`src/rtl/tmp_seq.sv`:
```
// Conversion sequencer: settles, counts comparator decisions over N sample ticks,
// and holds the result for a ready/valid handshake. Includes a sample-tick timeout.
module tmp_seq #(
    parameter int unsigned TOUT = 63,
    parameter int unsigned RW   = 10
) (
    input  logic          clk,
    input  logic          reset,
    input  logic          start,
    input  logic          abort,
    input  logic [1:0]    osr_sel,
    input  logic [3:0]    settle,
    input  logic          sample_tick,
    input  logic          cmp,
    output logic          eng_rst,
    output logic          busy,
    output logic [RW-1:0] result,
    output logic          res_valid,
    input  logic          res_ready,
    output logic          err
);

    localparam int unsigned TW = (TOUT < 2) ? 1 : $clog2(TOUT + 1);

    typedef enum logic [2:0] {
        S_IDLE,
        S_SETTLE,
        S_CONVERT,
        S_HOLD,
        S_ERROR
    } state_t;

    state_t        state_q, state_d;
    logic [1:0]    osr_q, osr_d;
    logic [3:0]    settle_q, settle_d;
    logic [3:0]    set_cnt_q, set_cnt_d;
    logic [9:0]    smp_cnt_q, smp_cnt_d;
    logic [TW-1:0] tout_q, tout_d;
    logic [RW-1:0] acc_q, acc_d;
    logic [RW-1:0] result_q, result_d;
    logic          eng_rst_q, eng_rst_d;
    logic          busy_q, busy_d;
    logic          res_valid_q, res_valid_d;
    logic          err_q, err_d;

    logic [9:0]    n_target;
    logic [3:0]    settle_len;

    always_comb begin
        state_d     = state_q;
        osr_d       = osr_q;
        settle_d    = settle_q;
        set_cnt_d   = set_cnt_q;
        smp_cnt_d   = smp_cnt_q;
        tout_d      = tout_q;
        acc_d       = acc_q;
        result_d    = result_q;
        n_target    = 10'd64 << osr_q;
        settle_len  = (settle_q == 4'd0) ? 4'd1 : settle_q;

        case (state_q)
            S_IDLE, S_ERROR: begin
                if (start) begin
                    osr_d     = osr_sel;
                    settle_d  = settle;
                    set_cnt_d = '0;
                    state_d   = S_SETTLE;
                end
            end
            S_SETTLE: begin
                if (abort) begin
                    state_d = S_IDLE;
                end else if (set_cnt_q + 4'd1 >= settle_len) begin
                    state_d   = S_CONVERT;
                    acc_d     = '0;
                    smp_cnt_d = '0;
                    tout_d    = '0;
                end else begin
                    set_cnt_d = set_cnt_q + 4'd1;
                end
            end
            S_CONVERT: begin
                // Priority: abort, then a tick (which also rescues a coincident timeout).
                if (abort) begin
                    state_d = S_IDLE;
                end else if (sample_tick) begin
                    smp_cnt_d = smp_cnt_q + 10'd1;
                    acc_d     = acc_q + RW'(cmp);
                    tout_d    = '0;
                    if (smp_cnt_q + 10'd1 == n_target) begin
                        result_d = acc_q + RW'(cmp);
                        state_d  = S_HOLD;
                    end
                end else if (32'(tout_q) + 32'd1 >= TOUT) begin
                    state_d = S_ERROR;
                end else begin
                    tout_d = tout_q + 1'b1;
                end
            end
            S_HOLD: begin
                if (res_ready) begin
                    state_d = S_IDLE;
                end
            end
            default: state_d = S_IDLE;
        endcase

        // Outputs registered from the next state so they align with the state register.
        eng_rst_d   = (state_d == S_IDLE) || (state_d == S_HOLD) || (state_d == S_ERROR);
        busy_d      = (state_d == S_SETTLE) || (state_d == S_CONVERT);
        res_valid_d = (state_d == S_HOLD);
        err_d       = (state_d == S_ERROR);
    end

    always_ff @(posedge clk) begin
        if (reset) begin
            state_q     <= S_IDLE;
            osr_q       <= '0;
            settle_q    <= '0;
            set_cnt_q   <= '0;
            smp_cnt_q   <= '0;
            tout_q      <= '0;
            acc_q       <= '0;
            result_q    <= '0;
            eng_rst_q   <= 1'b1;
            busy_q      <= 1'b0;
            res_valid_q <= 1'b0;
            err_q       <= 1'b0;
        end else begin
            state_q     <= state_d;
            osr_q       <= osr_d;
            settle_q    <= settle_d;
            set_cnt_q   <= set_cnt_d;
            smp_cnt_q   <= smp_cnt_d;
            tout_q      <= tout_d;
            acc_q       <= acc_d;
            result_q    <= result_d;
            eng_rst_q   <= eng_rst_d;
            busy_q      <= busy_d;
            res_valid_q <= res_valid_d;
            err_q       <= err_d;
        end
    end

    assign eng_rst   = eng_rst_q;
    assign busy      = busy_q;
    assign result    = result_q;
    assign res_valid = res_valid_q;
    assign err       = err_q;

endmodule

```
`config.mk`:
```
export PLATFORM = ihp-sg13g2
export DESIGN_NAME = tmp_seq
export DESIGN_NICKNAME = d
export VERILOG_FILES = /design/src/rtl/tmp_seq.sv
export SDC_FILE = /design/constraint.sdc
export NUM_CORES = 1
export LEC_CHECK = 0
export BUFFER_PORTS_ARGS = -buffer_cell sg13g2_buf_2
export CAP_MARGIN = 25
export CORE_UTILIZATION = 47
export DETAILED_ROUTE_END_ITERATION = 7
export PLACE_DENSITY = 0.7
export SYNTH_ARGS = -nofsm -noshare
export SYNTH_HDL_FRONTEND = slang
export SYNTH_SLANG_ARGS = --single-unit
```
`constraint.sdc`:
```
create_clock -name clk -period 1.33 [get_ports clk]
set_input_delay 0.0665 -clock clk [delete_from_list [all_inputs] [get_ports clk]]
set_output_delay 0.0665 -clock clk [all_outputs]
set_load 0.01 [all_outputs]
```
Word level (Yosys, flattened, before mapping)
Index checks and enable logic that the tools add are counted.
{"block": "op_classes", "add_sub_neg": 5, "magnitude_cmp": 2, "n_eq_ne": 16, "shifts": 1, "muxes": 28, "n_bitwise": 1, "reduce_logical": 14}
{"operator": "10-bit 2-to-1 mux", "n": 6}
{"operator": "10-bit one-hot mux with 2 select lines", "n": 2}
{"operator": "6-bit 2-to-1 mux", "n": 5}
{"operator": "3-bit 2-to-1 mux", "n": 8}
{"operator": "4-bit 2-to-1 mux", "n": 4}
{"operator": "3-bit by 2-bit == test with 1-bit output (second input constant)", "n": 4}
{"operator": "2-bit != test (second input constant)", "n": 6}
{"operator": "3-bit one-hot mux with 4 select lines", "n": 1}
{"operator": "6-bit one-hot mux with 2 select lines", "n": 1}
{"operator": "10-bit by 1-bit adder with 10-bit output", "n": 1}
{"operator": "10-bit by 1-bit adder with 10-bit output (second input constant)", "n": 1}
{"operator": "10-bit == test", "n": 1}
{"operator": "5-bit AND reduction", "n": 2}
{"operator": "7-bit by 2-bit << shifter with 10-bit output (first input constant)", "n": 1}
{"operator": "4-bit one-hot mux with 2 select lines", "n": 1}
{"operator": "4-bit AND reduction", "n": 2}
{"operator": "6-bit by 1-bit adder with 7-bit output (second input constant)", "n": 1}
{"operator": "7-bit by 6-bit greater-or-equal comparator with 1-bit output (second input constant)", "n": 1}
{"operator": "6-bit by 1-bit adder with 6-bit output (second input constant)", "n": 1}
{"operator": "3-bit by 1-bit == test with 1-bit output (second input constant)", "n": 2}
{"operator": "3-bit == test (second input constant)", "n": 2}
{"operator": "3-bit logical NOT", "n": 2}
{"operator": "4-bit by 1-bit adder with 4-bit output (second input constant)", "n": 1}
{"operator": "4-bit greater-or-equal comparator", "n": 1}
{"operator": "7 further kinds", "n": 10}
{"block": "totals", "ff_bits": 53, "input_bits": 13, "out_inout_bits": 14}

Logic depth before layout (Yosys ltp)
Gate-level depths: netlist of the first run.
{"block": "logic_depth", "depth_word": 9, "ltp_mapped": 9, "ltp_nobuf": 7}

Worst setup path after synthesis of the first run
No wires, ideal clock.
{"block": "synth_path", "path_type": "register -> register", "start": "reg smp_cnt_q[0]", "end": "reg result_q[1], in the netlist result[1]", "setup_time_ns": 0.128, "arrival_ns": 1.336, "setup_slack_ns": -0.134, "stages_incl_launch_ff": 10, "synth_period_minus_slack_ns": 1.464, "path_cell_list": "dfrbpq_1 -> and4_2 -> and3_1 -> buf_8 -> and4_1 -> o21ai_1 -> a221oi_1 -> buf_2 -> nor2_1 -> nor3_2"}
{"block": "synth_via", "elab_chain_len": 3}
{"item": "from (decl)", "line_no": "37", "rtl": "logic [9:0] smp_cnt_q, smp_cnt_d;"}
{"item": "from (signal assigned)", "line_no": "134", "rtl": "smp_cnt_q <= smp_cnt_d;"}
{"item": "10-bit by 1-bit adder with 10-bit output", "line_no": "90", "rtl": "if (smp_cnt_q + 10'd1 == n_target) begin"}
{"item": "10-bit == test", "line_no": "90"}
{"item": "4-bit AND reduction (no source line)"}
{"item": "to (signal assigned)", "line_no": "137", "rtl": "result_q <= result_d;"}
{"item": "to (decl)", "line_no": "40", "rtl": "logic [RW-1:0] result_q, result_d;"}
Every way passes these cells.
A chain may end at the register's enable or synchronous reset.

Final worst setup path of the first run
{"block": "layout_path", "start": "reg smp_cnt_q[2]", "end": "reg result_q[0], in the netlist result[0]"}
Same word-level chain as after synthesis.

==> results of run 1 <==
==> metrics by stage <==
step | power (mW) | worst slack, ns
6_report | 3.00 | -0.113
5_1_grt | 3.11 | -0.208
4_1_cts | 2.99 | -0.101
3_5_place_dp | 2.35 | -0.135
3_3_place_gp | 2.35 | -0.0810
2_1_floorplan | 2.28 | -0.0994
==> Yosys cell counts, types with 7 or more instances <==
library cell / number
inv_1: 15
nand3b_1: 19
nor2b_1: 7
dfrbpq_1: 52
nor3_2: 10
nand3_1: 12
and2_1: 23
xnor2_1: 9
nand2_1: 28
buf_1: 18
a221oi_1: 8
a21oi_1: 52
nor2_1: 24
o21ai_1: 36
nor3_1: 11
==> layout make-up <==
cell class / count / area [um^2] / area share
clock inverter: 4 / 21.8 / 0.00306
multi-input combinational: 277 / 2930 / 0.412
clock buffer: 12 / 152 / 0.0214
inverter: 15 / 83.5 / 0.0117
sequential: 52 / 2560 / 0.360
tie: 52 / 377 / 0.0531
timing repair buffer: 106 / 985 / 0.139
==> worst max-delay path, stage by stage (launching register included) <==
cell	delay [ns]
dfrbpq_1	0.19
and4_2	0.19
and3_2	0.16
and4_1	0.17
o21ai_1	0.08
a221oi_1	0.15
buf_4	0.17
buf_8	0.09
and2_1	0.09
nor3_2	0.04
==> placed cells by master (no fill, tap or decap), types with 11 or more instances in the layout <==
cell and instances:
buf_1 61, tiehi 52, dfrbpq_1 46, a21oi_1 40, o21ai_1 36, buf_2 35
nand2_1 28, and2_1 22, nand3b_1 19, inv_1 18, nor3_2 14, nor2_1 13
a21oi_2 12, nand3_1 12, nor2_2 11
==> metal layers <==
layer | vias to the layer above | track usage
Metal5 | - | 0
Metal3 | 86 | 0.0957
Metal4 | 0 | 0.00110
Metal1 | 1586 | -
Metal2 | 1309 | 0.190
==> registers in the layout (all words and copies together) (netlist names) <==
signal,count
acc_q,10
tout_q,6
smp_cnt_q,10
osr_q,2
err,1
res_valid,1
result,10
set_cnt_q,4
state_q,2
eng_rst,1
settle_q,4
busy,1
==> logic make-up (layout without fill, tap and decap cells) <==
group,count (synthesis),in the layout
simple gates,161,161
xor+xnor,11,11
mux,2,2
buf+inv,37,137
other cells,1,52
compound gates,103,103
flops,52,52
==> where the power goes <==
group          switching (mW)  total [mW]  internal [mW]
Clock                   0.348       0.632          0.284
Sequential             0.0126        2.14           2.13
Combinational           0.132       0.223         0.0912
==> what timing repair did <==
action,4_1_cts,5_1_grt
setup buffers,5,7
hold endpoints to repair,5,2
gates resized for setup,5,48
hold buffers,5,2
pin swaps,8,32
cloned,0,0
endpoints found under the setup margin,32,45
==> worst max-delay path by stage <==
stage	start	endpoint	slack, ns	cells past startpoint
final	smp_cnt_q[2]	result[0]	-0.11	9
after global placement	smp_cnt_q[0]	result[1]	-0.08	9
after CTS	smp_cnt_q[2]	result[0]	-0.10	9
after floorplan	smp_cnt_q[0]	result[1]	-0.1	9
after global routing	smp_cnt_q[0]	result[0]	-0.21	10
after detailed placement	smp_cnt_q[2]	result[0]	-0.13	9
==> results.toml, run 1 <==
[logic_synthesis]
yosys-top-cells-area = "dfrbpq_1, a21oi_1, o21ai_1"
seq_area_frac_synth = 0.454
synthSimpleGateAreaFrac = 0.282
yosysTopAreaCell = "dfrbpq_1"
muxShareOfSynthArea = 0.00647
synth.avg_cell_area_um2 = 15.3
synthFlopType = "dfrbpq_1"
synth_area_um2 = 5610
ys.warnings.count = 1
yosysUniqueCellTypes = 31
synth_comb_area_leader = "simple AND/OR/NAND/NOR gates"
syn_inst = 367
ys_seq_elements = 52
synth-compound-area-share = 0.178
synth_xor_area_frac = 0.0285
yosysTopAreaCellShare = 0.454

[clock_tree]
cts_tree = "done"
ctsRootBufferMaster = "buf_4"
numCtsBuffers = 9
cts.path.max_buffers = 2
clkLatencyLatePin_ns = 0.24
htree_levels = 3
cts.sinks = 52
clkSlewWorstSetupHoldPaths_ns = 0.05

[placed_design]
dp_hpwl_mm = 8.05
placed_area_um2 = 6520
gp_routability_congestion = 0.469
dp.cells = 484
portBuffers = 26

[die]
taps = 0
dieWidth_um = 144
dieArea_um2 = 20800
rows = 28
start_util = 0.486
io_pins = 27
coreArea_um2 = 11500
fp.dieH_um = 144

[route]
drtIter0Drc = 171
drtAntennaViolNets = 0
drt-metal2-wl_mm = 6.13
highest_layer = "Metal4"
drc = 0
dr_wl_metal3_mm = 4.10
via_per_inst = 5.75
finalWirelength_mm = 10.6
first_pass_iters = 4
wire_per_inst_um = 20.5
dr_wl_metal4_um = 384
num_vias = 2981

[power_and_ir_drop]
ir_drop_uv = 6520
cellLeakagePower_nw = 305
power_density_nw_per_um2 = 422

[sta]
rsz0062_at_grt = "true"
fin_ws_ns = -0.113
hold_viol = 0
finalMaxSlewViolations = 0
finalSetupViolations = 19
fmax_mhz = 693
max_slew_margin = 0.911
fin_crit_ns = 1.44
drv_fanout = 0
hold_slack_ns = 0.0427
skew_ns = 0.00447
tightest_slew_ns = 0.222
post-route-period-util = 1.09
setup_tns_ns = -1.29

[critical_path]
startpoint_type = "flop"
endpoint_kind = "flop"
crit_required_ns = 1.44
ff2ff_path_depth = 9
cp.arrival_ns = 1.56
r2r_slack_ns = -0.11
crit_type = "reg -> reg"
rr_startpoint = "smp_cnt_q[2]"
r2r-end = "result[0]"
crit_fanout = 8

[outcome]
failed_checks = "negative setup slack"
status = "finished, violations left"

[final_layout]
area_growth_pct = 26.8
antenna_cells = 0
layout.nets = 526
final_util = 0.616
finalInstanceArea_um2 = 7110
final_layout_size_suffix_gt1_frac = 0.195
fill_cells = 632
final_cells = 518

[grt]
antenna_found_initial = 0
grt_overflow = 0
track_usage = 0.0686
grt_max_degree = 9
grt_pass1_vias = 2779
grt_first_pass_wirelength_mm = 16.9

[worst_hold_path]
hold_class = "in -> reg"
min_from = "cmp"
hold_path_end = "acc_q[0]"
hold_depth = 3

[flow_run]
maxCapViolCount = 0
(Power assumes the default switching activity.)
==> run 2: changes to the inputs <==
--- a/config.mk
+++ b/config.mk
@@ -5,11 +5,12 @@
 export SDC_FILE = /design/constraint.sdc
 export NUM_CORES = 1
 export LEC_CHECK = 0
+export ABC_AREA = 1
 export BUFFER_PORTS_ARGS = -buffer_cell sg13g2_buf_2
 export CAP_MARGIN = 25
 export CORE_UTILIZATION = 47
 export DETAILED_ROUTE_END_ITERATION = 7
-export PLACE_DENSITY = 0.7
+export PLACE_DENSITY = 0.71
 export SYNTH_ARGS = -nofsm -noshare
 export SYNTH_HDL_FRONTEND = slang
 export SYNTH_SLANG_ARGS = --single-unit
==> results.toml, run 2 <==
[outcome]
status = "finished, violations left"
failed_checks = "negative setup slack"

[final_layout]
layout.nets = 541
area_growth_pct = 35.3
fill_cells = 561
mostFrequentLayoutCells = "buf_1, nand2_1, tiehi, inv_1, dfrbpq_1"
final_cells = 533
antenna_cells = 0
layout_commonest_cell = "buf_1"
final_layout_size_suffix_gt1_frac = 0.268

[clock_tree]
cts.path.max_buffers = 2
numCtsBuffers = 9
cts_tree = "done"
ctsRootBufferMaster = "buf_4"
clkLatencyLatePin_ns = 0.23
clkSlewWorstSetupHoldPaths_ns = 0.05
htree_levels = 3
cts.sinks = 52

[sta]
fmax_mhz = 628
fin_crit_ns = 1.59
skew_ns = 0.00666
rsz0062_at_grt = "true"
tightest_slew_ns = 0.249
max_slew_margin = 0.901
finalSetupViolations = 39
post-route-period-util = 1.20
drv_fanout = 0
finalMaxSlewViolations = 0
hold_viol = 0
fin_ws_ns = -0.262

[critical_path]
cpMaxStageDelayCell = "xor2_1"
endpoint_kind = "flop"
crit_type = "reg -> reg"
cp_cell_sequence = "nand2_2, nor3_2, nand3_1, nor3_2, xor2_1, inv_1, nand2_2, nand2_2, nand2_1, nand2_2, nand2_2, nand2_2, buf_2, nand2_2, nor2_1, nor2b_1"
crit_required_ns = 1.44
cp.arrival_ns = 1.70
critPathMaxStageDelay_ns = 0.21
crit_fanout = 4
path_common_cell = "nand2_2"
startpoint_type = "flop"

[logic_synthesis]
yosysTopAreaCell = "dfrbpq_1"
yosysTopAreaCellShare = 0.488
synthFlopType = "dfrbpq_1"
synth.avg_cell_area_um2 = 14.2
synth_area_um2 = 5220
synth.most_common_cell = "nand2_1"
yosys-top-cells-area = "dfrbpq_1, nand2_1, a21oi_1"
seq_area_frac_synth = 0.488
yosys-top-cells-count = "nand2_1, dfrbpq_1, inv_1"
syn_inst = 369
ys_seq_elements = 52
ys.warnings.count = 1
yosysUniqueCellTypes = 29

[placed_design]
dp.cells = 501
portBuffers = 26
gp_routability_congestion = 0.455
dp_hpwl_mm = 7.00

[route]
finalWirelength_mm = 9.48
drtAntennaViolNets = 0
num_vias = 2650
drc = 0
first_pass_iters = 4
drtIter0Drc = 176
via_per_inst = 4.97
wire_per_inst_um = 17.8

[die]
io_pins = 27
taps = 0
coreArea_um2 = 10700
rows = 27
fp.dieH_um = 140
dieArea_um2 = 19700
start_util = 0.487
dieWidth_um = 140

[grt]
gr-usage-metal2 = 0.171
grt_first_pass_wirelength_mm = 15.2
top_usage_layer = "Metal2"
grt_max_degree = 9
metal4_usage = 0
grtUsagemetal3 = 0.103
track_usage = 0.0663
grt_pass1_vias = 2771
antenna_found_initial = 0
grt_overflow = 0

[power_and_ir_drop]
power_mw = 3.02
cellLeakagePower_nw = 266
pwr-share-seq = 0.715
power_density_nw_per_um2 = 427
switching_share = 0.164
p_clk_frac = 0.210
combPwrFrac = 0.075
intPower_mw = 2.53
ir_drop_uv = 7380
p_sw_mw = 0.495

[flow_run]
maxCapViolCount = 0

[worst_hold_path]
hold_class = "in -> reg"
run 2: cells by family (layout without fill, tap and decap cells):
logic type                Yosys count  after routing  share of synthesized area
DFF                                52             52                      0.488
and+or+nand+nor                   181            181                      0.294
other                               1             52                    0.00139
buffers and inverters              62            175                     0.0736
AOI/OAI and AO/OA                  60             60                      0.107
xor gates and xnor gates           13             13                     0.0361
run 2: power groups by stage:
| stage | logic (mW) | registers [mW] | clock network [mW] |
|---|---|---|---|
| after global routing | 0.254 | 2.16 | 0.726 |
| after global placement | 0.181 | 2.19 | 0 |
| final | 0.228 | 2.16 | 0.633 |
| after detailed placement | 0.184 | 2.19 | 0 |
| after floorplan | 0.118 | 2.19 | 0 |
| after CTS | 0.197 | 2.16 | 0.659 |
run 2: through the flow:
| step | TNS [ns] | hold slack [ns] | instance area (um^2) | setup slack, ns | utilization |
|---|---|---|---|---|---|
| 6_report | -5.10 | 0.0212 | 7070 | -0.262 | 0.659 |
| 3_5_place_dp | -5.27 | 0.266 | 6320 | -0.212 | 0.589 |
| 5_1_grt | -10.07 | 0.00354 | 7070 | -0.399 | 0.659 |
| 2_1_floorplan | -1.78 | 0.205 | 5650 | -0.136 | - |
| 3_3_place_gp | -3.90 | 0.259 | 6320 | -0.162 | 0.589 |
| 4_1_cts | -3.83 | 0.00636 | 6750 | -0.221 | 0.629 |
run 2: layout make-up:
type / instances / area [um^2] / share of cell area
Sequential cell: 52 / 2560 / 0.362
Multi-Input combinational cell: 254 / 2550 / 0.360
Timing Repair Buffer: 108 / 1110 / 0.157
Tie cell: 52 / 377 / 0.0534
Inverter: 51 / 307 / 0.0434
Clock buffer: 12 / 152 / 0.0216
Clock inverter: 4 / 21.8 / 0.00308
run 2: metal layers:
| metal | wire length (um) | vias to the layer above | share of wire |
|---|---|---|---|
| Metal1 | - | 1487 | - |
| Metal2 | 5400 | 1131 | 0.57 |
| Metal3 | 3920 | 32 | 0.41 |
| Metal4 | 159 | 0 | 0.017 |
| Metal5 | 0 | - | 0 |
run 2: path summary, 6_finish.rpt:
| path | end | startpoint | cells after the start | slack [ns] |
|---|---|---|---|---|
| hold reg to reg | result[5] | result[5] | 2 | 0.31 |
| setup / recovery | state_q[0] | smp_cnt_q[1] | 16 | -0.26 |
| setup reg to reg | state_q[0] | smp_cnt_q[1] | 16 | -0.26 |
| hold / removal | smp_cnt_q[6] | reset | 2 | 0.02 |
run 2: repair_timing:
| item | 4_1_cts | 5_1_grt |
|---|---|---|
| pin swaps | 20 | 15 |
| hold buffers | 0 | 0 |
| gates resized for setup | 38 | 42 |
| gates cloned | 0 | 0 |
| setup buffers | 9 | 9 |
| setup endpoints to repair | 39 | 45 |
run 2: worst max-delay path, delay by kind of cell (launching register included):
| kind | cells | cell delay [ns] |
|---|---|---|
| simple gates | 13 | 0.90 |
| flops | 1 | 0.20 |
| buf+inv | 2 | 0.17 |
| xor+xnor | 1 | 0.21 |
==> run 3: changes to the inputs <==
--- a/config.mk
+++ b/config.mk
@@ -14,3 +14,4 @@
 export SYNTH_ARGS = -nofsm -noshare
 export SYNTH_HDL_FRONTEND = slang
 export SYNTH_SLANG_ARGS = --single-unit
+export TNS_END_PERCENT = 10
==> results.toml, run 3 (synthesis gave the netlist of run 2 again) <==
[outcome]
status = "finished, violations left"
failed_checks = "negative setup slack"

[grt]
grt_first_pass_wirelength_mm = 15.4
track_usage = 0.0674
grt_overflow = 0
grt_max_degree = 9
antenna_found_initial = 0
grt_pass1_vias = 2720

[sta]
rsz0062_at_grt = "true"
fin_ws_ns = -0.218
drv_fanout = 0
max_slew_margin = 0.898
skew_ns = 0.0115
finalSetupViolations = 36
fin_crit_ns = 1.55
hold_viol = 0
setup_tns_ns = -4.27
post-route-period-util = 1.16
finalMaxSlewViolations = 0
tightest_slew_ns = 0.255
fmax_mhz = 646

[final_layout]
layout_commonest_cell = "buf_1"
final_util = 0.617
fill_cells = 598
antenna_cells = 0
mostFrequentLayoutCells = "buf_1, nand2_1, tiehi, inv_1, dfrbpq_1"
final_cells = 526
final_layout_size_suffix_gt1_frac = 0.203
layout.nets = 535
area_growth_pct = 26.8

[power_and_ir_drop]
cellLeakagePower_nw = 279
power_density_nw_per_um2 = 449
ir_drop_uv = 8620
power_mw = 2.97

[clock_tree]
clkLatencyLatePin_ns = 0.24
htree_levels = 3
numCtsBuffers = 9
clkSlewWorstSetupHoldPaths_ns = 0.06
cts.sinks = 52
cts_tree = "done"
cts_hold_buf = 0
ctsRootBufferMaster = "buf_4"
cts.path.max_buffers = 2

[placed_design]
place_ws_ns = -0.218
dp.cells = 508
gp_routability_congestion = 0.452
portBuffers = 26
dp_hpwl_mm = 7.34

[die]
rows = 27
coreArea_um2 = 10700
dieWidth_um = 140
dieArea_um2 = 19700
fp.dieH_um = 140
taps = 0
start_util = 0.487
io_pins = 27

[route]
drc = 0
drtIter0Drc = 153
finalWirelength_mm = 9.20
wire_per_inst_um = 17.5
drtAntennaViolNets = 0
first_pass_iters = 4
num_vias = 2648
via_per_inst = 5.03

[critical_path]
cp-startpoint = "smp_cnt_q[1]"
cp_cell_sequence = "nand2_2, nor3_2, nand3_1, nor3_2, xor2_1, nand2_1, nand3_1, nor2_2, nand2_2, nand2_2, nand2_2, buf_2, nand2_2, nor2b_1, nand2_1"
critPathTopFamily = "simple AND/OR/NAND/NOR gates"
cpMaxStageDelayCell = "dfrbpq_2"
crit_required_ns = 1.45
critPathMaxStageDelay_ns = 0.20
timing.critical_path.buf_inv = 1
crit_type = "reg -> reg"
cp.depth = 15
startpoint_type = "flop"
endpoint_kind = "flop"
crit_fanout = 4
path_common_cell = "nand2_2"
crit_end = "eng_rst"
r2r-end = "eng_rst"
rr_startpoint = "smp_cnt_q[1]"
r2r_slack_ns = -0.22
ff2ff_path_depth = 15
cp.arrival_ns = 1.67

[worst_hold_path]
hold_class = "in -> reg"
hold_depth = 2

[flow_run]
maxCapViolCount = 0
==> run 3: worst reg2reg max path, delay by kind of cell, from the launching register on <==
family	cells	stage delay [ns]
buffers and inverters	1	0.10
flip-flops	1	0.20
XOR/XNOR	1	0.19
AND/OR/NAND/NOR	13	0.97
==> run 3: repair_timing <==
action,in CTS,in global routing
pin swaps,1,2
gates cloned,0,0
setup buffers,2,1
setup endpoints to repair,41,45
gates resized for setup,17,19
==> run 3: area by class of cell <==
cell class	instances	area, um^2	area share
inverters	51	294	0.0444
clock inverters	4	21.8	0.00329
tie cells	52	377	0.0570
multi-input cells	254	2400	0.362
clock buffers	11	145	0.0219
repair buffers	102	833	0.126
flip-flops and latches	52	2560	0.386
==> run 3: worst min path at each step <==
stage	end	slack (ns)	from
3_5_place_dp	smp_cnt_q[9]	0.28	reset
4_1_cts	smp_cnt_q[9]	0.01	reset
3_3_place_gp	smp_cnt_q[9]	0.27	reset
2_1_floorplan	settle_q[3]	0.21	settle[3]
6_report	smp_cnt_q[9]	0.009	reset
5_1_grt	smp_cnt_q[9]	0.007	reset
==> run 3: power breakdown <==
group / switching (mW) / internal [mW] / total [mW]
Sequential: 0.0143 / 2.15 / 2.16
Combinational: 0.117 / 0.0712 / 0.188
Clock: 0.346 / 0.276 / 0.622
==> run 3: metal layers <==
metal	GRT usage	wire length (um)	vias to the layer above	share of wire
Metal1	-	-	1474	-
Metal2	0.175	4940	1124	0.54
Metal3	0.102	3930	50	0.43
Metal4	0.000708	324	0	0.035
Metal5	0	0	-	0
==> run 3: metrics by stage <==
step	hold WS (ns)	area (um^2)
after floorplan	0.205	5600
after global placement	0.267	6300
after detailed placement	0.276	6300
after CTS	0.00981	6550
after global routing	0.00698	6620
final	0.00946	6620
